$ cat src/rtl/accum_frame_mc_pkg.sv
// Shared defaults and helpers for the frame accumulator and its sibling
// power/threshold stages.
package accum_frame_mc_pkg;

    localparam int DEF_IN_W    = 32;
    localparam int DEF_ACC_W   = 40;
    localparam int DEF_OUT_W   = 8;
    localparam int DEF_SHIFT   = 21;
    localparam int DEF_MIN_OUT = 1;
    localparam int DEF_NUM_CH  = 4;

    // Channel index width: clog2 of the channel count, never below one bit.
    function automatic int ch_width(input int n);
        return (n <= 1) ? 1 : $clog2(n);
    endfunction

endpackage

$ cat src/rtl/accum_scale_sat.sv
// Combinational frame-sum scaler: right shift, clamp to the output maximum,
// then raise anything below the floor up to the floor.
module accum_scale_sat #(
    parameter int ACC_W   = 40,
    parameter int OUT_W   = 8,
    parameter int SHIFT   = 21,
    parameter int MIN_OUT = 1
) (
    input  logic [ACC_W-1:0] x,
    output logic [OUT_W-1:0] y
);

    localparam logic [ACC_W-1:0] MAX_V = ACC_W'((64'd1 << OUT_W) - 64'd1);
    localparam logic [ACC_W-1:0] MIN_V = ACC_W'(MIN_OUT);

    logic [ACC_W-1:0] shifted;
    logic [ACC_W-1:0] clamped;

    always_comb begin
        shifted = x >> SHIFT;
        clamped = shifted;
        if (shifted > MAX_V) clamped = MAX_V;
        if (clamped < MIN_V) clamped = MIN_V;
        y = OUT_W'(clamped);
    end

endmodule

$ cat src/rtl/accum_frame_mc.sv
// Multi-channel frame accumulator: saturating per-channel sums closed by
// din_tlast, one scaled result per frame through a single output register.
module accum_frame_mc
    import accum_frame_mc_pkg::*;
#(
    parameter int IN_W    = DEF_IN_W,
    parameter int ACC_W   = DEF_ACC_W,
    parameter int OUT_W   = DEF_OUT_W,
    parameter int SHIFT   = DEF_SHIFT,
    parameter int MIN_OUT = DEF_MIN_OUT,
    parameter int NUM_CH  = DEF_NUM_CH,
    parameter int CH_W    = ch_width(NUM_CH)
) (
    input  logic             clk,
    input  logic             rst_n,
    input  logic [IN_W-1:0]  din,
    input  logic [CH_W-1:0]  din_tchan,
    input  logic             din_tvalid,
    input  logic             din_tlast,
    output logic             din_tready,
    output logic [OUT_W-1:0] dout,
    output logic [CH_W-1:0]  dout_tchan,
    output logic             dout_tvalid,
    output logic             dout_tlast,
    input  logic             dout_tready,
    output logic             err_chan,
    output logic             err_sat
);

    // Handshake: a beat transfers on any cycle where valid && ready are both
    // high; valid never waits on ready, and the output payload is held stable
    // while dout_tvalid is high and dout_tready is low.

    localparam logic [ACC_W-1:0] ACC_MAX = '1;

    logic [ACC_W-1:0]  acc [NUM_CH];
    logic [NUM_CH-1:0] sat;
    logic              accept;
    logic              ch_ok;
    logic              load;
    logic [ACC_W-1:0]  rd_acc;
    logic              rd_sat;
    logic [ACC_W:0]    sum;
    logic              clip;
    logic [ACC_W-1:0]  total;
    logic [OUT_W-1:0]  scaled;

    assign din_tready = !dout_tvalid || dout_tready;
    assign accept     = din_tvalid && din_tready;
    assign ch_ok      = 32'(din_tchan) < NUM_CH;
    assign load       = accept && ch_ok && din_tlast;

    always_comb begin
        rd_acc = '0;
        rd_sat = 1'b0;
        for (int c = 0; c < NUM_CH; c++) begin
            if (32'(din_tchan) == c) begin
                rd_acc = acc[c];
                rd_sat = sat[c];
            end
        end
    end

    // One extra bit of headroom detects the clip; the last beat is included.
    assign sum   = {1'b0, rd_acc} + (ACC_W+1)'(din);
    assign clip  = sum[ACC_W];
    assign total = clip ? ACC_MAX : sum[ACC_W-1:0];

    accum_scale_sat #(
        .ACC_W  (ACC_W),
        .OUT_W  (OUT_W),
        .SHIFT  (SHIFT),
        .MIN_OUT(MIN_OUT)
    ) u_scale (
        .x(total),
        .y(scaled)
    );

    always_ff @(posedge clk or negedge rst_n) begin
        if (!rst_n) begin
            for (int c = 0; c < NUM_CH; c++) acc[c] <= '0;
            sat <= '0;
        end else if (accept && ch_ok) begin
            for (int c = 0; c < NUM_CH; c++) begin
                if (32'(din_tchan) == c) begin
                    if (din_tlast) begin
                        acc[c] <= '0;
                        sat[c] <= 1'b0;
                    end else begin
                        acc[c] <= total;
                        sat[c] <= sat[c] | clip;
                    end
                end
            end
        end
    end

    always_ff @(posedge clk or negedge rst_n) begin
        if (!rst_n) begin
            dout        <= OUT_W'(MIN_OUT);
            dout_tchan  <= '0;
            dout_tvalid <= 1'b0;
            dout_tlast  <= 1'b0;
            err_chan    <= 1'b0;
            err_sat     <= 1'b0;
        end else begin
            err_chan <= accept && !ch_ok;
            err_sat  <= load && (rd_sat || clip);
            if (load) begin
                dout        <= scaled;
                dout_tchan  <= din_tchan;
                dout_tvalid <= 1'b1;
                dout_tlast  <= (32'(din_tchan) == NUM_CH - 1);
            end else if (dout_tready) begin
                dout_tvalid <= 1'b0;
            end
        end
    end

endmodule

$ cat config.mk
export PLATFORM = asap7
export DESIGN_NAME = accum_frame_mc
export DESIGN_NICKNAME = d
export VERILOG_FILES = /design/src/rtl/accum_frame_mc_pkg.sv /design/src/rtl/accum_scale_sat.sv /design/src/rtl/accum_frame_mc.sv
export SDC_FILE = /design/constraint.sdc
export NUM_CORES = 1
export LEC_CHECK = 0
export ABC_AREA = 1
export BUFFER_PORTS_ARGS = -buffer_cell BUFx2_ASAP7_75t_R
export CAP_MARGIN = 5
export CORE_UTILIZATION = 60
export CORNER = TC
export CTS_BUF_LIST = BUFx8_ASAP7_75t_R BUFx16f_ASAP7_75t_R
export CTS_CLUSTER_SIZE = 28
export DETAILED_ROUTE_END_ITERATION = 8
export GPL_TIMING_DRIVEN = 0
export PLACE_DENSITY = 0.86
export RECOVER_POWER = 100
export SYNTH_ARGS = -nofsm -noshare
export SYNTH_HDL_FRONTEND = slang
export SYNTH_HIERARCHICAL = 1
export SYNTH_MINIMUM_KEEP_SIZE = 0
export SYNTH_SLANG_ARGS = --single-unit
$ cat constraint.sdc
# times in ps, capacitances in fF
create_clock -name clk -period 750 [get_ports clk]
set_input_delay 150 -clock clk [delete_from_list [all_inputs] [get_ports clk]]
set_output_delay 150 -clock clk [all_outputs]
set_load 3 [all_outputs]
# Word-level counts from Yosys, hierarchy flattened

Cells that the tools add are included.

Add/subtract/negate cells: 1
Multiply operators: 0
Divide/modulo/power cells: 0
Order comparisons: 2
Eq/ne operators: 3
Shift operators: 0
Muxes and demuxes: 18
Bitwise gates (word level): 4
Reductions and logical operators: 12

Operator list:

| operator            | number |
|---|---|
| $mux 40             | 6 |
| $add 40x32->41      | 1 |
| $gt 19x8->1 const B | 1 |
| $lt 19x1->1 const B | 1 |
| $mux 19             | 1 |
| $mux 1              | 10 |
| $mux 8              | 1 |
| $reduce_and 2->1    | 4 |
| $eq 2x2->1 const B  | 2 |
| $or 1x1->1          | 4 |
| $logic_and 1x1->1   | 3 |
| $eq 2x1->1 const B  | 1 |
| $logic_not 2->1     | 1 |
| $logic_or 1x1->1    | 2 |
| $reduce_bool 2->1   | 1 |
| $logic_not 1->1     | 1 |

Register bits after elaboration: 177
Latch bits: 0
RAM bits: 0
Bits in read-only memories: 0
Output and inout bits: 15
Logic and storage cells: 53
Memories: 0

# Depth between registers and ports, before layout

Gate-level depths: netlist of the first run.

Depth after elaboration: 11
Gate-level depth with buffers: 23
Gate-level depth less buffers: 21

# By module

Netlist of the first run, hierarchy kept.

Modules (own cells, without submodules):

| module          | instances | cells each | area each (µm²) | seq. area each (µm²) |
|---|---|---|---|---|
| accum_frame_mc  | 1         | 1568       | 198.740         | 67.097 |
| accum_scale_sat | 1         | 30         | 2.581           | 0.000 |

# Worst setup path before layout of the first run

No wires, ideal clock.

Path type: input to register
Start point: in din_tchan[0]
End point: reg dout[0]
Data arrival time: 672.1 ps
Data required time: 730.8 ps
Slack: 58.7 ps
Cell stages on the path: 23
Buffers on the path: 4
Cell sequence: BUFx6f AND2x4 BUFx6f BUFx6f NAND2x1 OAI21x1 NOR2x1 FAx1 INVx1 OAI21x1 AOI21x1 AO21x1 INVx1 NOR3x2 NOR2x2 BUFx6f OAI21x1 AO21x1 NOR2x1 NAND2x1 NOR3x2 NAND2x1 AO21x1

Longest elaborated chain between the ends: 11
Elaborated cells on any way between the ends: 14

Ends and longest elaborated chain:

| item                  | line                  | text |
|---|---|---|
| start, declared       | accum_frame_mc.sv:17  | `input logic [CH_W-1:0] din_tchan,` |
| $logic_not 2->1       | accum_frame_mc.sv:57  | `if (32'(din_tchan) == c) begin` |
| $mux 40 (3 in series) | accum_frame_mc.sv:57  |  |
| $mux 40 *             | accum_frame_mc.sv:57  |  |
| $add 40x32->41 *      | accum_frame_mc.sv:65  | `assign sum = {1'b0, rd_acc} + (ACC_W+1)'(din);` |
| $mux 40 *             | accum_frame_mc.sv:67  | `assign total = clip ? ACC_MAX : sum[ACC_W-1:0];` |
| net total[35]         | accum_frame_mc.sv:45  | `logic [ACC_W-1:0] total;` |
| $gt 19x8->1           | accum_scale_sat.sv:22 | `if (shifted > MAX_V) clamped = MAX_V;` |
| $mux 19 *             | accum_scale_sat.sv:22 |  |
| $lt 19x1->1           | accum_scale_sat.sv:23 | `if (clamped < MIN_V) clamped = MIN_V;` |
| $mux 8 *              | accum_scale_sat.sv:23 |  |
| net scaled[0]         | accum_frame_mc.sv:46  | `logic [OUT_W-1:0] scaled;` |
| end signal, assigned  | accum_frame_mc.sv:100 | `dout <= OUT_W'(MIN_OUT);` |
| end signal, assigned  | accum_frame_mc.sv:110 | `dout <= scaled;` |
| end, declared         | accum_frame_mc.sv:21  | `output logic [OUT_W-1:0] dout,` |

Mark *: on every way through the listed nets, which the timed path passes. The rest lies on a longest branch.
A chain may end at the register's enable or synchronous reset.

# Worst setup path in the final report of the first run

Same ends and word-level chain as after synthesis.

==> impl_metrics.csv, run 1 <==
group,metric,value,unit
job,drv_cap,0,
clocking,cts_tree,"done",
clocking,cts_setup_buffers,0,
clocking,htreeDepth,4,
hold_path,hold_class,"register to register",
pwr,p_int,0.774,mW
clocking,clk_path_buf_depth,2,
floorplan,io_pins,54,
floorplan,coreArea,330,um^2
pwr,clkPwrFrac,20.8,%
placement,place.gp.congestion,0.613,
clocking,cts.sinks,177,
global_routing,grt_max_degree,69,
clocking,cts_buffers,17,
global_routing,grt_pass1_vias,13000,
clocking,clk_pin_slew,14,ps
sta,rsz0062_at_grt,"no",
sta,tns,0,ps
synth,synth_area,201,um^2
worst_setup_path,critPathMaxFanout,10,
global_routing,grt_overflow,0,
worst_setup_path,rr_worst_depth,21,
layout,drive_gt1_share,16.0,%
layout,final_nets,1885,
clocking,cts_hold_buf,0,
placement,dp_hpwl,3.31,mm
routing,drtIter0Drc,264,
layout,syn2layout_area_growth,10.0,%
sta,tightest_slew,348,ps
sta,relSlewSlack,-8.83,%
pwr,switching_share,43.2,%
pwr,p_sw,0.590,mW
synth,avgSynthCellArea,0.126,um^2
pwr,peakVddDrop,0.00269,V
pwr,fin_total_pwr,1.36,mW
pwr,power_frac_comb,49.4,%
sta,timing.hold.ws,57.0,ps
layout,fin_util,67.0,%
floorplan,rows,67,
floorplan,initial_core_util,60.9,%
layout,antenna_cells,0,
hold_path,hold_depth,1,
routing,ant_nets,0,
placement,placedCellCount,1960,
pwr,seqPwrFrac,29.8,%
clocking,clk_latency,82,ps
run_status,status,"finished with violations",
routing,drc,0,
sta,hold_violations,0,
sta,skew,6.98,ps
global_routing,grt_pass1_wl,6.78,mm
synth,yosysWarnings,33,
routing,vias,14400,
floorplan,fp.dieW,20.3,um
pwr,leakage,141,nW
sta,setup_violations,0,
layout,finalNonFillerCells,1992,
routing,avgViaCountPerCell,7.24,
worst_setup_path,worstPathRequired,805,ps
worst_setup_path,cp.arrival,777,ps
clocking,cts-root-buf,"BUFx8",
floorplan,die_y,20.3,um
routing,dr.pass1.iters,4,
sta,drv_slew,89,
sta,fmax,1390,MHz
pwr,power_density,6160,nW/um^2
worst_setup_path,path_class,"input port to register",
routing,wire_per_inst,2.20,um
worst_setup_path,end_kind,"register",
placement,io_buffers,51,
routing,routed_wl,4.38,mm
clocking,ctsResizeCount,0,
floorplan,design.die.area,413,um^2
synth,syn_inst,1597,
run_status,violations,"slew limit",
global_routing,grt_usage,13.2,%
worst_setup_path,crit_path_start_kind,"input port",
sta,fin_crit_sh,96.2,%
sta,period_needed,722,ps
-- sequential cells by signal, summed over array words and instances, names as in the netlist --
register,count
acc,160
dout,8
sat,4
dout_tchan,2
dout_tlast,1
dout_tvalid,1
err_sat,1
-- area by class of cell --
class / instances / area, um^2
Multi-Input combinational cell: 1058 / 113
Fill cell: 1729 / 109
Sequential cell: 177 / 67.1
Inverter: 295 / 13.1
Tie cell: 178 / 7.79
Buffer: 65 / 6.01
Clock buffer: 18 / 5.48
Tap cell: 134 / 3.91
Timing Repair Buffer: 53 / 3.86
Clock inverter: 14 / 1.09
-- critical path: stages --
cell and delay (ps):
BUFx2 19, BUFx6f 27, AND2x4 29, BUFx6f 26, BUFx6f 31, NAND2x1 13
OAI21x1 11, NOR2x1 32, FAx1 32, INVx1 24, OAI21x1 13, AOI21x1 23
AO21x1 41, INVx1 29, NOR3x2 31, NOR2x2 28, BUFx2 60, OAI21x1 27
AO21x1 32, NOR2x1 13, AND2x2 21, AOI21x1 10, NAND2x1 13, AO21x1 19
-- worst paths after layout --
path,startpoint,end,slack [ps]
hold / removal,sat[1],sat[1],57
hold reg to reg,sat[1],sat[1],57
min in group asynchronous,rst_n,acc[84],103
setup reg to reg,acc[40],dout[0],153
setup / recovery,din_tchan[0],dout[0],28
max in group asynchronous,rst_n,dout[0],337
-- metrics by stage --
step | worst slack [ps] | area [um^2]
after floorplan | 60.9 | 209
after global placement | -36.6 | 217
after detailed placement | -49.5 | 217
after CTS | 30.6 | 224
after global routing | 13.4 | 221
final | 28.2 | 221
-- layer usage --
layer	wire, um	GRT usage [%]
M4	578	2.66
M6	0	0
M2	1470	30.8
M5	56	1.93
M7	0	0
M3	2280	28.6
-- power by group through the flow --
stage | clock (mW) | combinational [mW] | sequential [mW]
after floorplan | 0 | 0.613 | 0.406
after global placement | 0 | 0.676 | 0.410
after detailed placement | 0 | 0.687 | 0.410
after CTS | 0.285 | 0.690 | 0.406
after global routing | 0.294 | 0.705 | 0.409
final | 0.284 | 0.675 | 0.406
-- placed cells by master (no fill, tap or decap), types with 16 or more instances in the layout --
cell type,count
TIEHIx1,177
INVx1,288
NAND2x1,172
NAND2x2,17
AND2x2,33
OAI21x1,152
AOI21x1,218
NOR2x1,259
BUFx16f,16
AOI22x1,23
XOR2x2,44
DFFASRHQNx1,177
BUFx2,97
AO21x1,48
(Power assumes the default switching activity.)
==> inputs of run 2 (changes only) <==
--- a/config.mk
+++ b/config.mk
@@ -8,13 +8,14 @@
 export ABC_AREA = 1
 export BUFFER_PORTS_ARGS = -buffer_cell BUFx2_ASAP7_75t_R
 export CAP_MARGIN = 5
-export CORE_UTILIZATION = 60
+export CORE_UTILIZATION = 45
 export CORNER = TC
 export CTS_BUF_LIST = BUFx8_ASAP7_75t_R BUFx16f_ASAP7_75t_R
 export CTS_CLUSTER_SIZE = 28
 export DETAILED_ROUTE_END_ITERATION = 8
 export GPL_TIMING_DRIVEN = 0
-export PLACE_DENSITY = 0.86
+export MAX_ROUTING_LAYER = M5
+export PLACE_DENSITY = 0.69
 export RECOVER_POWER = 100
 export SYNTH_ARGS = -nofsm -noshare
 export SYNTH_HDL_FRONTEND = slang
==> run 2 against run 1 <==
  * The flow still finishes with violations (slew limit)
  * Register-to-register slack improved by 24 ps
  * Clock-buffer cell count increased by 5
  * Combinational power decreased by 0.9%
  * Core utilization decreased by 17 points
  * Final cell count increased by 1.1%
  * Critical path type unchanged
  * Critical endpoint is now dout[4]
==> impl_metrics.csv, run 2 (synthesis gave the netlist of run 1 again) <==
group,metric,value,unit
routing,avgViaCountPerCell,6.91,
placement,dp_hpwl,3.48,mm
sta,timing.hold.ws,56.0,ps
layout,layout_common_cells,"INVx1 (289), NOR2x1 (258), AOI21x1 (218)",
worst_setup_path,end_kind,"register",
sta,drv_slew,53,
sta,tns,0,ps
routing,ant_nets,0,
routing,dr.pass1.iters,4,
global_routing,grt_overflow,0,
layout,regArea,67.1,um^2
sta,skew,8.23,ps
clocking,cts_tree,"done",
layout,multiInputGateArea,113,um^2
clocking,htreeDepth,4,
sta,relSlewSlack,-4.30,%
worst_setup_path,cp.arrival,775,ps
run_status,status,"finished with violations",
global_routing,grt_max_degree,68,
clocking,clk_latency,83,ps
routing,drc,0,
floorplan,io_pins,54,
routing,wl_m3,2.33,mm
sta,fmax,1390,MHz
floorplan,fp.dieW,23.1,um
pwr,leakage,142,nW
placement,placedCellCount,1982,
layout,fin_util,50.0,%
sta,setup_violations,0,
floorplan,design.die.area,536,um^2
placement,place_area,218,um^2
floorplan,rows,78,
worst_setup_path,critPathMaxFanout,10,
pwr,peakVddDrop,0.00240,V
layout,largest_reg_flops,160,
clocking,cts.sinks,177,
placement,io_buffers,51,
sta,fin_crit_sh,95.7,%
layout,final_nets,1885,
placement,pre_cts_ws,-57.0,ps
routing,vias,13900,
routing,wire_per_inst,2.27,um
layout,syn2layout_area_growth,10.5,%
clocking,clk_path_buf_depth,2,
sta,timing.final.ws_setup,32.2,ps
global_routing,grt_pass1_wl,7.00,mm
floorplan,initial_core_util,45.3,%
hold_path,hold_class,"register to register",
clocking,cts_hold_buf,0,
worst_setup_path,path_class,"input port to register",
layout,largest_registers,"acc x160, dout x8, sat x4",
global_routing,grt_pass1_vias,12600,
layout,finalNonFillerCells,2014,
routing,routedLengthm2,1.79,mm
layout,final_design_area_no_fill,222,um^2
clocking,cts-root-buf,"BUFx8",
layout,drive_gt1_share,15.7,%
layout,fill_cells,2375,
routing,wl_m4,407,um
routing,drtIter0Drc,242,
sta,tightest_slew,334,ps
layout,regMostFlops,"acc",
clocking,cts_buffers,17,
sta,period_needed,718,ps
worst_setup_path,worstPathRequired,807,ps
global_routing,grt_usage,13.8,%
sta,hold_violations,0,
layout,final_common_cell,"INVx1",
clocking,clk_pin_slew,14,ps
clocking,cts_setup_buffers,0,
job,drv_cap,0,
placement,place.gp.congestion,0.669,
floorplan,die_y,23.1,um
routing,routed_wl,4.58,mm
worst_setup_path,crit_path_start_kind,"input port",
floorplan,coreArea,445,um^2
sta,rsz0062_at_grt,"no",
run_status,violations,"slew limit",
pwr,power_density,6170,nW/um^2
layout,antenna_cells,0,
pwr,fin_total_pwr,1.37,mW
-- run 2: cell count changes in the layout (fill, tap and decap cells not counted), moves of 2 or more --
cell     previous run  this run
NAND2x2            17        11
INVx2               9         5
NAND2x1           172       178
INVx4               5         3
BUFx8               2         7
INVx3               4         6
-- run 2: cell type report --
type	instances	area share [%]
clock buffer	23	2.86
sequential	177	30.2
multi-input combinational	1058	50.7
inverter	295	5.88
clock inverter	9	0.295
tap	156	2.05
tie	178	3.50
timing repair buffer	53	1.74
buffer	65	2.75
-- run 2: what timing repair did --
item | CTS | global route
setup endpoints to repair | 0 | 8
endpoints found under the hold margin | 0 | 0
gates resized for setup | 0 | 1
-- run 2: final timing paths --
| kind | slack (ps) | from | depth (start not counted) | to |
|---|---|---|---|---|
| min in group asynchronous | 106 | rst_n | 1 | acc[124] |
| hold / removal | 56 | sat[2] | 1 | sat[2] |
| setup / recovery | 32 | din_tchan[0] | 24 | dout[4] |
| max in group asynchronous | 354 | rst_n | 2 | dout[0] |
| hold reg to reg | 56 | sat[2] | 1 | sat[2] |
| setup reg to reg | 177 | acc[40] | 21 | dout[4] |
-- run 2: power by group --
part / switching (mW) / leakage (nW) / total (mW) / internal, mW
logic: 0.425 / 99.4 / 0.669 / 0.243
clock network: 0.117 / 10.5 / 0.298 / 0.181
registers: 0.0386 / 32.1 / 0.405 / 0.366
-- run 2: layer usage --
layer  part of all wire (%)  track usage [%]
M2                       39             25.7
M3                       51             22.1
M4                      8.9             2.25
M5                     0.96             1.32
M6                        0                -
M7                        0                -
-- run 2: worst max-delay path, stage by stage --
cell,delay [ps]
BUFx2,20
BUFx6f,28
AND2x4,31
BUFx6f,26
BUFx6f,32
NAND2x1,16
OAI21x1,20
NOR2x2,25
FAx1,23
INVx1,22
OAI21x1,16
AOI21x1,29
AO21x1,40
INVx1,29
NOR3x2,30
NOR2x2,33
BUFx6f,35
OAI21x1,15
AO21x1,21
NOR2x1,14
NAND2x1,22
NOR3x2,31
NAND2x1,20
AO21x1,20
==> inputs of run 3 (changes only) <==
--- a/config.mk
+++ b/config.mk
@@ -19,6 +19,4 @@
 export RECOVER_POWER = 100
 export SYNTH_ARGS = -nofsm -noshare
 export SYNTH_HDL_FRONTEND = slang
-export SYNTH_HIERARCHICAL = 1
-export SYNTH_MINIMUM_KEEP_SIZE = 0
 export SYNTH_SLANG_ARGS = --single-unit
==> run 3 against run 2 <==
  * The flow still finishes with violations (slew limit)
  * Routed wire length increased by 20%
  * Maximum frequency decreased by 0.81%
  * Combinational power decreased by 2%
  * Critical path depth decreased by 3
  * First-iteration DRC count increased by 22%
  * Final cell count increased by 4.7%
  * Clock-buffer cell count decreased by 4
==> impl_metrics.csv, run 3 <==
group,metric,value,unit
worst_setup_path,cp-startpoint,"din_tchan[0]",
layout,fill_cells,2433,
worst_setup_path,rrSetupSlack,175,ps
worst_setup_path,worstPathRequired,814,ps
layout,final_common_cell,"INVx1",
routing,drtIter0Drc,295,
worst_setup_path,crit_end,"acc[10]",
routing,dr.pass1.iters,4,
clocking,cts-root-buf,"BUFx8",
routing,routedLengthm2,2.06,mm
synth,synth_common_cells,"INVx1 (286), NAND2x1 (208), NOR2x1 (206)",
worst_setup_path,reg2reg_from,"acc[80]",
synth,ys_ff_latch,177,
synth,synth_most_common_cell,"INVx1",
synth,synthArstFlopShare,100,%
worst_setup_path,path_depth,21,
routing,topRoutingLayerUsed,"M5",
sta,timing.hold.ws,67.0,ps
worst_setup_path,cp.buffers_inverters,7,
placement,io_buffers,50,
worst_setup_path,path_class,"input port to register",
sta,fmax,1380,MHz
layout,largest_reg_flops,160,
routing,routed_wl,5.50,mm
sta,skew,17.5,ps
clocking,cts_hold_buf,0,
worst_setup_path,cpMostUsedCell,"NAND2x1",
global_routing,grt_max_degree,64,
synth,yosysTopAreaCell,"DFFASRHQNx1",
pwr,leakage,159,nW
sta,tns,0,ps
worst_setup_path,critPathMaxStageDelay,61,ps
clocking,ctsResizeCount,0,
global_routing,grt_pass1_vias,13800,
floorplan,die_y,23.5,um
worst_setup_path,worst_r2r_endpoint,"acc[10]",
worst_setup_path,end_kind,"register",
synth,synth_cell_types,42,
worst_setup_path,crit_family,"buffers and inverters",
worst_setup_path,crit_path_top_delay_cell,"BUFx2",
job,drv_cap,0,
synth,yosysWarnings,1,
routing,drc,0,
worst_setup_path,path_cells,"BUFx2, BUFx12f, INVx4, NOR2x1, BUFx2, AOI22x1, NAND2x1, FAx1, INVx1, OAI21x1, AOI21x1, NAND2x1, NAND2x1, NAND2x1, AOI21x1, OAI21x1, BUFx6f, BUFx3, AO21x1, NAND2x1, OA21x2",
worst_setup_path,rr_worst_depth,19,
routing,wl_m4,664,um
synth,yosys-top-cells-area,"DFFASRHQNx1 (32%), NAND2x1 (8.8%), NOR2x1 (8.7%), OAI21x1 (8.4%), AOI21x1 (8.2%)",
placement,placedCellCount,2077,
synth,synth_top_area_share,32.4,%
layout,antenna_cells,0,
clocking,clk_path_buf_depth,2,
sta,tightest_slew,329,ps
layout,drive_gt1_share,19.0,%
worst_setup_path,critPathMaxFanout,10,
synth,avgSynthCellArea,0.123,um^2
sta,setup_violations,0,
synth,syn_inst,1691,
clocking,clk_latency,93,ps
layout,finalNonFillerCells,2109,
layout,layout_common_cells,"INVx1 (286), NAND2x1 (209), NOR2x1 (206)",
synth,synth_flop_cell,"DFFASRHQNx1",
floorplan,design.die.area,550,um^2
hold_path,hold_class,"register to register",
worst_setup_path,cp.arrival,787,ps
routing,wire_per_inst,2.61,um
synth,synth_area,207,um^2
routing,wl_m3,2.71,mm
clocking,htreeDepth,4,
floorplan,initial_core_util,45.4,%
routing,avgViaCountPerCell,7.38,
global_routing,grt_pass1_wl,8.18,mm
floorplan,rows,79,
sta,relSlewSlack,-2.72,%
worst_setup_path,crit_path_start_kind,"input port",
floorplan,fp.dieW,23.5,um
layout,largest_registers,"acc x160, dout x8, sat x4",
placement,dp_hpwl,4.22,mm
layout,final_nets,1978,
placement,place.gp.congestion,0.725,
floorplan,coreArea,456,um^2
floorplan,io_pins,54,
pwr,peakVddDrop,0.00280,V
global_routing,grt_overflow,0,
sta,drv_slew,22,
clocking,cts_setup_buffers,0,
global_routing,grt_usage,15.9,%
pwr,power_density,5800,nW/um^2
sta,hold_violations,0,
routing,vias,15600,
run_status,violations,"slew limit",
layout,regMostFlops,"acc",
sta,period_needed,724,ps
layout,syn2layout_area_growth,11.2,%
clocking,cts_buffers,17,
run_status,status,"finished with violations",
routing,ant_nets,0,
clocking,cts.sinks,177,
clocking,clk_pin_slew,14,ps
synth,synth.yosys.seq_area_share,32.4,%
sta,rsz0062_at_grt,"no",
clocking,cts_tree,"done",
sta,fin_crit_sh,96.5,%
run 3: cell count changes in the layout (fill, tap and decap cells not counted), sizes merged, moves of 7 or more:
cell / before / now
AOI21: 218 / 145
XOR2: 44 / 56
AO21: 48 / 156
NAND2: 189 / 218
AND2: 34 / 50
XNOR2: 13 / 6
NOR3: 4 / 11
OA21: 12 / 63
NAND3: 9 / 17
NOR2: 272 / 220
run 3: how the worst min path moves through the flow:
stage | start | endpoint | cells past startpoint
floorplan | acc[40] | acc[40] | 2
global placement | acc[40] | acc[40] | 2
detailed placement | acc[43] | acc[43] | 2
CTS | acc[43] | acc[43] | 2
global route | acc[53] | acc[53] | 2
finish | acc[43] | acc[43] | 2
run 3: kinds of logic after synthesis:
group	after synthesis	synth area share [%]
buffers and inverters	364	9.41
other	2	0.0422
AOI/OAI and AO/OA	545	28.5
adders and majority gates	3	0.225
xor gates and xnor gates	62	4.81
DFF	177	32.4
and+or+nand+nor	538	24.6
run 3: worst min-delay path: cells and delay by family, from the launching register on:
| family | cells | cell delay (ps) |
|---|---|---|
| compound gates | 2 | 26 |
| flops | 1 | 55 |
run 3: through the flow:
step,cell area [um^2],util (%),setup slack (ps),power [mW]
after global placement,223,48.9,-19.5,1.03
after floorplan,215,-,118,0.948
final,230,50.5,26.3,1.34
after detailed placement,224,49.1,-24.7,1.04
after CTS,231,50.7,57.2,1.34
after global routing,230,50.5,15.8,1.38
run 3: cell type report:
type | count | area (um^2) | share of cell area, %
Clock buffer | 19 | 5.66 | 2.46
Tap cell | 158 | 4.61 | 2.00
Buffer | 69 | 6.33 | 2.75
Timing Repair Buffer | 52 | 3.79 | 1.65
Multi-Input combinational cell | 1148 | 120 | 52.2
Inverter | 295 | 13.2 | 5.71
Sequential cell | 177 | 67.1 | 29.1
Tie cell | 178 | 7.79 | 3.38
Clock inverter | 13 | 1.68 | 0.728
run 3: layer usage:
metal  global-route usage (%)  vias up
M1                          -     5654
M2                       29.5     8824
M3                       24.7     1016
M4                       3.62       78
M5                       1.85        0
M6                          -        0
M7                          -        -
run 3: power by group:
part / total (mW) / switching, mW / leakage, nW / internal [mW]
Clock: 0.300 / 0.130 / 10.4 / 0.170
Sequential: 0.379 / 0.0365 / 30.0 / 0.343
Combinational: 0.657 / 0.413 / 118 / 0.244
Total: 1.34 / 0.579 / 159 / 0.757
